### config.mk
export PLATFORM = ihp-sg13g2
export DESIGN_NAME = commit_trace_buffer
export DESIGN_NICKNAME = d
export VERILOG_FILES = /design/src/rtl/commit_trace_buffer.sv
export SDC_FILE = /design/constraint.sdc
export NUM_CORES = 2
export LEC_CHECK = 0
export BUFFER_PORTS_ARGS = -buffer_cell sg13g2_buf_2
export CAP_MARGIN = 20
export CELL_PAD_IN_SITES_DETAIL_PLACEMENT = 2
export CELL_PAD_IN_SITES_GLOBAL_PLACEMENT = 2
export CORE_UTILIZATION = 40
export DETAILED_ROUTE_END_ITERATION = 8
export PLACE_DENSITY = 0.78
export SYNTH_ARGS = -nofsm -noshare
export SYNTH_HDL_FRONTEND = slang
export SYNTH_SLANG_ARGS = --single-unit
### constraint.sdc
create_clock -name clk -period 1.8 [get_ports clk]
set_clock_uncertainty 0.15 [all_clocks]
set_input_delay 0.27 -clock clk [delete_from_list [all_inputs] [get_ports clk]]
set_output_delay 0.27 -clock clk [all_outputs]
set_load 0.1 [all_outputs]
### src/rtl/commit_trace_buffer.sv
// commit_trace_buffer
//   Captures retirement events from the core's commit point, classifies
//   them, tags each with an instruction number and queues the records in a
//   FIFO drained over a valid/ready port. Never back-pressures the core:
//   when the FIFO is full and nothing pops, the record is dropped and
//   counted. A halt-drain FSM (RUN -> DRAIN -> DONE) stops accepting
//   commits after HALT and raises done once the FIFO is empty.
//
//   Ports
//     clk, rst_n            clock, asynchronous active-low reset
//     commit_*              retirement event from the core
//     out_valid/out_ready   record handshake; out_* are the record fields
//     out_kind              0 NOP, 1 REG, 2 LD, 3 STU, 4 ST, 5 HALT
//     out_cycle             cycle stamp of the record (0 when not built in)
//     level                 FIFO occupancy
//     overflow, drop_cnt    sticky drop flag, saturating drop counter
//     inst_count            commits accepted in RUN
//     cycle_cnt             cycles since reset, frozen in DONE
//     done                  halt seen and FIFO drained
//
//   Build option: define CYCLE_STAMP_EN to store cycle_cnt with every
//   record and present it on out_cycle.
module commit_trace_buffer #(
  parameter int DATA_W = 16,
  parameter int REG_W  = 3,
  parameter int DEPTH  = 16,
  parameter int CNT_W  = 32
) (
  input  logic                       clk,
  input  logic                       rst_n,
  input  logic                       commit_valid,
  input  logic [DATA_W-1:0]          commit_pc,
  input  logic [DATA_W-1:0]          commit_inst,
  input  logic                       commit_reg_write,
  input  logic [REG_W-1:0]           commit_write_reg,
  input  logic [DATA_W-1:0]          commit_write_data,
  input  logic                       commit_mem_read,
  input  logic                       commit_mem_write,
  input  logic [DATA_W-1:0]          commit_mem_addr,
  input  logic [DATA_W-1:0]          commit_mem_data,
  input  logic                       commit_halt,
  output logic                       out_valid,
  input  logic                       out_ready,
  output logic [2:0]                 out_kind,
  output logic [CNT_W-1:0]           out_inum,
  output logic [DATA_W-1:0]          out_pc,
  output logic [DATA_W-1:0]          out_inst,
  output logic [REG_W-1:0]           out_reg,
  output logic [DATA_W-1:0]          out_wdata,
  output logic [DATA_W-1:0]          out_addr,
  output logic [DATA_W-1:0]          out_mdata,
  output logic [CNT_W-1:0]           out_cycle,
  output logic [$clog2(DEPTH):0]     level,
  output logic                       overflow,
  output logic [CNT_W-1:0]           drop_cnt,
  output logic [CNT_W-1:0]           inst_count,
  output logic [CNT_W-1:0]           cycle_cnt,
  output logic                       done
);

  localparam int AW = $clog2(DEPTH);
  localparam int LW = AW + 1;

  typedef enum logic [2:0] {
    KIND_NOP  = 3'd0,
    KIND_REG  = 3'd1,
    KIND_LD   = 3'd2,
    KIND_STU  = 3'd3,
    KIND_ST   = 3'd4,
    KIND_HALT = 3'd5
  } kind_e;

  typedef enum logic [1:0] {
    ST_RUN,
    ST_DRAIN,
    ST_DONE
  } state_e;

  typedef struct packed {
    logic [2:0]        kind;
    logic [CNT_W-1:0]  inum;
    logic [DATA_W-1:0] pc;
    logic [DATA_W-1:0] inst;
    logic [REG_W-1:0]  rg;
    logic [DATA_W-1:0] wdata;
    logic [DATA_W-1:0] addr;
    logic [DATA_W-1:0] mdata;
  } rec_t;

  state_e           state, nextState;
  rec_t             mem [DEPTH];
  rec_t             newRec;
  rec_t             headRec;
  kind_e            kind;
  logic [AW-1:0]    wrPtr, rdPtr;
  logic [LW-1:0]    levelQ;
  logic [CNT_W-1:0] instQ, cycleQ, dropQ;
  logic             overflowQ;
  logic             accept, full, pop, push, drop, notEmpty;

  // Classification: register-writing forms take priority over HALT/ST.
  always_comb begin
    kind = KIND_NOP;
    if (commit_reg_write && commit_mem_write)     kind = KIND_STU;
    else if (commit_reg_write && commit_mem_read) kind = KIND_LD;
    else if (commit_reg_write)                    kind = KIND_REG;
    else if (commit_halt)                         kind = KIND_HALT;
    else if (commit_mem_write)                    kind = KIND_ST;
  end

  always_comb begin
    newRec.kind  = kind;
    newRec.inum  = instQ;
    newRec.pc    = commit_pc;
    newRec.inst  = commit_inst;
    newRec.rg    = commit_write_reg;
    newRec.wdata = commit_write_data;
    newRec.addr  = commit_mem_addr;
    newRec.mdata = commit_mem_data;
  end

  assign notEmpty = (levelQ != '0);
  assign full     = (levelQ == LW'(DEPTH));
  assign accept   = commit_valid && (state == ST_RUN);
  assign pop      = notEmpty && out_ready;
  // A pop on the same edge frees a slot, so a full FIFO still takes the push.
  assign push     = accept && (!full || pop);
  assign drop     = accept && full && !pop;

  // Storage is not reset; the read side is gated by occupancy instead.
  always_ff @(posedge clk) begin
    if (push) mem[wrPtr] <= newRec;
  end

  always_ff @(posedge clk or negedge rst_n) begin
    if (!rst_n) begin
      wrPtr     <= '0;
      rdPtr     <= '0;
      levelQ    <= '0;
      overflowQ <= 1'b0;
      dropQ     <= '0;
      instQ     <= '0;
      cycleQ    <= '0;
    end else begin
      if (push) wrPtr <= wrPtr + AW'(1);
      if (pop)  rdPtr <= rdPtr + AW'(1);
      if (push && !pop)      levelQ <= levelQ + LW'(1);
      else if (pop && !push) levelQ <= levelQ - LW'(1);
      if (drop) begin
        overflowQ <= 1'b1;
        if (dropQ != '1) dropQ <= dropQ + CNT_W'(1);
      end
      // Dropped records still consume an INUM so gaps are visible downstream.
      if (accept) instQ <= instQ + CNT_W'(1);
      if (state != ST_DONE) cycleQ <= cycleQ + CNT_W'(1);
    end
  end

  always_ff @(posedge clk or negedge rst_n) begin
    if (!rst_n) state <= ST_RUN;
    else        state <= nextState;
  end

  always_comb begin
    nextState = state;
    done      = 1'b0;
    case (state)
      ST_RUN:   if (accept && commit_halt) nextState = ST_DRAIN;
      ST_DRAIN: if (!notEmpty) nextState = ST_DONE;
      ST_DONE:  done = 1'b1;
      default:  nextState = ST_RUN;
    endcase
  end

  always_comb begin
    headRec = notEmpty ? mem[rdPtr] : '0;
    out_valid = notEmpty;
    out_kind  = headRec.kind;
    out_inum  = headRec.inum;
    out_pc    = headRec.pc;
    out_inst  = headRec.inst;
    out_reg   = headRec.rg;
    out_wdata = headRec.wdata;
    out_addr  = headRec.addr;
    out_mdata = headRec.mdata;
  end

`ifdef CYCLE_STAMP_EN
  logic [CNT_W-1:0] stampMem [DEPTH];

  always_ff @(posedge clk) begin
    if (push) stampMem[wrPtr] <= cycleQ;
  end

  assign out_cycle = notEmpty ? stampMem[rdPtr] : '0;
`else
  assign out_cycle = '0;
`endif

  assign level      = levelQ;
  assign overflow   = overflowQ;
  assign drop_cnt   = dropQ;
  assign inst_count = instQ;
  assign cycle_cnt  = cycleQ;

endmodule

After elaboration in Yosys (flattened, before gate mapping)
Memories as Yosys holds them, arrays and structs flattened.
Index checks and enable logic that the tools add are counted.
{"block": "word_totals", "regBits": 112, "ram_bits": 1888, "elab_cells": 57, "memories": 1}
{"name": "mem", "depth": 16, "word_bits": 118, "rd": 1, "rd_ports_with_merged_regs": 0, "write_ports": 1, "line": "91", "rtl": "rec_t mem [DEPTH];"}
{"block": "op_classes", "n_addsub": 7, "n_eq_ne": 7, "muxes": 14, "bitwise": 1, "n_reduce_logical": 19}
{"operator": "two-way mux 118 bit", "n": 1}
{"operator": "adder 32 x 1 -> 32 bit (second input constant)", "n": 3}
{"operator": "!= test 32 bit (second input constant)", "n": 1}
{"operator": "two-way mux 3 bit", "n": 5}
{"operator": "logical AND 1 bit", "n": 10}
{"operator": "two-way mux 5 bit", "n": 2}
{"operator": "adder 4 x 1 -> 4 bit (second input constant)", "n": 2}
{"operator": "one-hot mux 2 bit (3 select lines)", "n": 1}
{"operator": "adder 5 x 1 -> 5 bit (second input constant)", "n": 1}
{"operator": "equality test 5 bit (second input constant)", "n": 1}
{"operator": "nonzero test 5 bit", "n": 1}
{"operator": "subtractor 5 x 1 -> 5 bit (second input constant)", "n": 1}
{"operator": "two-way mux 2 bit", "n": 2}
{"operator": "!= test 2 bit (second input constant)", "n": 2}
{"operator": "zero test 1 bit", "n": 3}
{"operator": "two-way mux 1 bit", "n": 3}
{"operator": "AND reduction 3 bit", "n": 1}
{"operator": "equality test 2 x 1 -> 1 bit (second input constant)", "n": 1}
{"operator": "equality test 2 bit (second input constant)", "n": 1}
{"operator": "zero test 2 bit", "n": 1}
{"operator": "!= test 2 x 1 -> 1 bit (second input constant)", "n": 1}
{"operator": "AND reduction 2 bit", "n": 1}
{"operator": "nonzero test 2 bit", "n": 1}
{"operator": "logical OR 1 bit", "n": 1}
{"operator": "inverter 1 bit", "n": 1}

Longest topological paths before layout
{"block": "depth", "word_depth": 8, "depth_mapped": 11, "mapped_depth_nobuf": 6}

Least setup slack after synthesis
No wires, ideal clock.
{"block": "synth_path", "path_kind": "reg2out", "startpoint": "register levelQ[0] (netlist: level[0])", "endpoint": "output port out_inum[15]", "arrival_ps": 1861, "required_ps": 1380, "setup_slack_ps": -481, "path_stages_with_launch": 9, "path_cell_list": "dfrbpq_1 -> buf_2 -> or4_1 -> nor2_1 -> buf_2 -> inv_1 -> buf_2 -> buf_1 -> and2_1"}
{"block": "synth_via", "elab_chain_cells": 2}
{"item": "from (decl)", "line": "96", "rtl": "logic [LW-1:0] levelQ;"}
{"item": "from (signal assigned)", "line": "147", "rtl": "if (push && !pop) levelQ <= levelQ + LW'(1);"}
{"item": "from (signal assigned)", "line": "148", "rtl": "else if (pop && !push) levelQ <= levelQ - LW'(1);"}
{"item": "nonzero test 5 bit", "line": "122", "rtl": "assign notEmpty = (levelQ != '0);"}
{"item": "via out_valid", "line": "42", "rtl": "output logic out_valid,"}
{"item": "two-way mux 118 bit", "line": "176", "rtl": "headRec = notEmpty ? mem[rdPtr] : '0;"}
{"item": "to (decl)", "line": "45", "rtl": "output logic [CNT_W-1:0] out_inum,"}
The timed path passes the listed nets, and every way through them passes these cells.

Worst setup path after layout
{"block": "layout_path", "startpoint": "register rdPtr[1]", "endpoint": "output port out_pc[15]"}
{"block": "layout_via", "elab_chain_cells": 2}
{"item": "from (decl)", "line": "95", "rtl": "logic [AW-1:0] wrPtr, rdPtr;"}
{"item": "from (signal assigned)", "line": "146", "rtl": "if (pop) rdPtr <= rdPtr + AW'(1);"}
{"item": "memory read (16 x 118 bit)"}
{"item": "two-way mux 118 bit", "line": "176"}
{"item": "to (decl)", "line": "46", "rtl": "output logic [DATA_W-1:0] out_pc,"}
Every way passes these cells.

==> metrics.txt <==
path class of the lowest-slack min-delay path reg2reg; fraction of layout cells with a size suffix above 1 18.1%; area of the core between 400,000 and 500,000 sq um; endpoint required time on the critical path ~1.4 ns; RSZ-0062 raised after global routing yes; power density over cell area ~910 nW/um^2; status finished with violations; peak per-stage delay on the critical path 0.26 ns; Synth Cell Area roughly 170,000 sq um; Initial Utilization around 40%; peak ir drop on the vdd network approximately 28,000 uV; Detail Route Antenna Nets 0; standard cell with the maximum stage delay on the critical path sg13g2_mux4_1; worst r2r src level[1]; Sinks on Clock Net ~2,000; Post-Syn Instances 6,026; complex-gate fraction of the synthesized area approximately 2.5%; Metal2 routed wirelength after detailed routing approximately 230,000 um; vias in the first global route about 64,000; simple-gate share of the synthesized area 2.63%; post-synthesis sequential area ratio between 50% and 60%; clock transition time at the flip-flop clock pins of the worst setup and hold paths 0.03 ns; number of buffers inserted during clock tree synthesis ~330; number of antenna violations at the first check in global routing 3; endpoint type of the worst setup path output port; tapcell count 0; Post-Route WL between 300,000 and 400,000 um; top library cells by usage in the layout, fill and taps aside sg13g2_dfrbpq_1, sg13g2_tiehi, sg13g2_mux2_1, sg13g2_buf_16, sg13g2_mux4_1; most common library cell in the layout ignoring fill and taps sg13g2_dfrbpq_1; Final GP Congestion between 0.4 and 0.5; FF/Latch Area between 90,000 and 100,000 sq um; leakage power total roughly 14,000 nW; residual overflow from global routing 0; Longest Clk Path Bufs 4; worst slew slack as a fraction of its limit 84.1%; total via count after detailed routing about 57,000; full die area 464,000 sq um; hold_sp cycle_cnt[31]; dominant combinational cell family by area after synthesis multiplexers; H-tree lvl count 6; flops & latches, synth ~2,000; overall track demand over capacity in global routing around a tenth; kind of critical path reg2out; growth of design area from synthesis to finish 32.6%; half-perimeter wire length after detailed placement approximately 290,000 um; placed inst area a little under 200,000 sq um; fill count 21,900; mux cell area share after synthesis 30.1%; Most used DFF post-synth sg13g2_dfrbpq_1; Tightest Pin Transition roughly 0.4 ns; post-route design area roughly 220,000 sq um; number of detailed-route iterations in the first pass 5; post-synthesis average cell area 27.7 sq um; die span in x just under 700 um; DRC violation count after routing 0; Max Cap Violations 0; Crit path arrival time roughly 1.8 ns; pin count of the biggest net entering global routing 17; final setup margin -0.415 ns; vias per cell approximately 6; first-pass GRT wire length between 500,000 and 600,000 um; xor and xnor fraction of the mapped netlist area less than 1%; period utilisation layout 123%; number of distinct library cells after synthesis 35; Critical Path Most Common Cell sg13g2_buf_16; clock insertion delay at the later pin of the skew report ~0.46 ns; number of standard-cell rows in the floorplan 170; maximum net fanout on the critical path 8; Setup violations, final 120; post-layout minimum cycle time roughly 2.2 ns; multi-input logic area roughly 61,000 sq um; type of origin of the critical path flop; pins over their fanout limit 1; Starting DRT DRC Count 2,272; Clock Tree Root sg13g2_buf_16; Post-layout nets slightly above 9,000; Metal4 layer wire length in the routed design 3810 um; number of primary I/O pins between 300 and 400; vertical extent of the die about 700 um; number of pins with negative max-slew slack in the final report 0; TritonCTS clock tree built; worst setup path startpoint rdPtr[1]; number of endpoints with negative hold slack in the final report 0; average wire length per cell after detail routing approximately 43 um; pre-CTS worst setup slack -0.239 ns; list of cells traversed by the critical path buf_16, buf_2, buf_8, buf_16, mux4_1, a22oi_1, a21oi_2, buf_8, buf_16; total of warnings raised by yosys 1; Max Freq 451 MHz; port bufs 312; Metal3 Wirelength between 150,000 and 200,000 um; violated checks fanout limit, setup timing
report_power, final:
group,total [W],internal [W],switching [W]
clock network,0.0415,0.0273,0.0143
logic,0.0723,0.0426,0.0298
registers,0.0881,0.0821,0.00606
total,0.202,0.152,0.0501
per-layer routing:
| metal | share of wire (%) | GRT usage, % | vias to the layer above |
|---|---|---|---|
| Metal1 | - | - | 28800 |
| Metal3 | 42 | 16.3 | 429 |
| Metal5 | 0.0071 | 0 | - |
| Metal2 | 57 | 26.4 | 27800 |
| Metal4 | 0.96 | 0.190 | 4 |
worst paths after layout:
check	endpoint	slack, ns	cells after the start
min in group asynchronous	inst_count[5]	0.58	2
max in group asynchronous	drop_cnt[31]	0.57	5
hold / removal	cycle_cnt[31]	0.12	1
hold reg to reg	cycle_cnt[31]	0.12	1
setup reg to reg	mem[10][60]	0.06	10
setup / recovery	out_pc[15]	-0.41	9
logic make-up after synthesis:
kind of cell | after synthesis
XOR/XNOR | 101
AO/OA/AOI/OAI | 436
multiplexers | 2184
buffers and inverters | 790
other | 2
AND/OR/NAND/NOR | 513
flip-flops | 2000
cells in the mapped netlist, types with 34 or more instances:
library cell / number / area, sq um
sg13g2_buf_2: 121 / 1100
sg13g2_mux4_1: 531 / 20200
sg13g2_o21ai_1: 251 / 2280
sg13g2_buf_4: 120 / 1740
sg13g2_buf_8: 122 / 2880
sg13g2_buf_1: 389 / 2820
sg13g2_mux2_1: 1653 / 30000
sg13g2_a22oi_1: 118 / 1280
sg13g2_nand3_1: 34 / 308
sg13g2_nand4_1: 45 / 490
sg13g2_dfrbpq_1: 2000 / 98000
sg13g2_nand2_1: 269 / 1950
sg13g2_and2_1: 68 / 617
sg13g2_inv_1: 37 / 201
sg13g2_xnor2_1: 69 / 1000
sg13g2_a21oi_1: 67 / 608
layout make-up:
class,instances,share of cell area [%]
inverter,38,0.0991
antenna,3,0.00737
tie,1920,6.29
multi-input combinational,3234,27.4
clock buffer,337,6.90
sequential,2000,44.3
timing repair buffer,1710,15.0
critical path, delay by kind of cell, from the launching register on:
kind	cells	cell delay [ns]
buf+inv	6	0.57
mux	1	0.26
compound gates	2	0.25
flops	1	0.24
through the flow:
step                      hold slack, ns  instances  power (W)  setup TNS, ns  utilization [%]
final                              0.123       9242      0.202         -39.97             53.4
after floorplan                    0.112       7944      0.126              0                -
after CTS                         0.0123       9154      0.200         -68.03             52.8
after global placement             0.117       8655      0.152         -59.82             47.8
after global routing              0.0393       9240      0.208         -77.79             53.4
after detailed placement           0.118       8656      0.154         -92.04             47.8
registers in the layout (all words and copies together) (netlist names):
register / flops
inst_count: 32
drop_cnt: 32
cycle_cnt: 32
mem: 1888
state: 2
rdPtr: 4
overflow: 1
level: 5
wrPtr: 4
repair_timing:
action	CTS	global route
hold buffers	90	0
pin swaps	147	138
endpoints found under the setup margin	265	580
hold endpoints to repair	1113	0
resized for setup	325	192
setup buffers	75	108
Power figures use the tool's default switching activity.
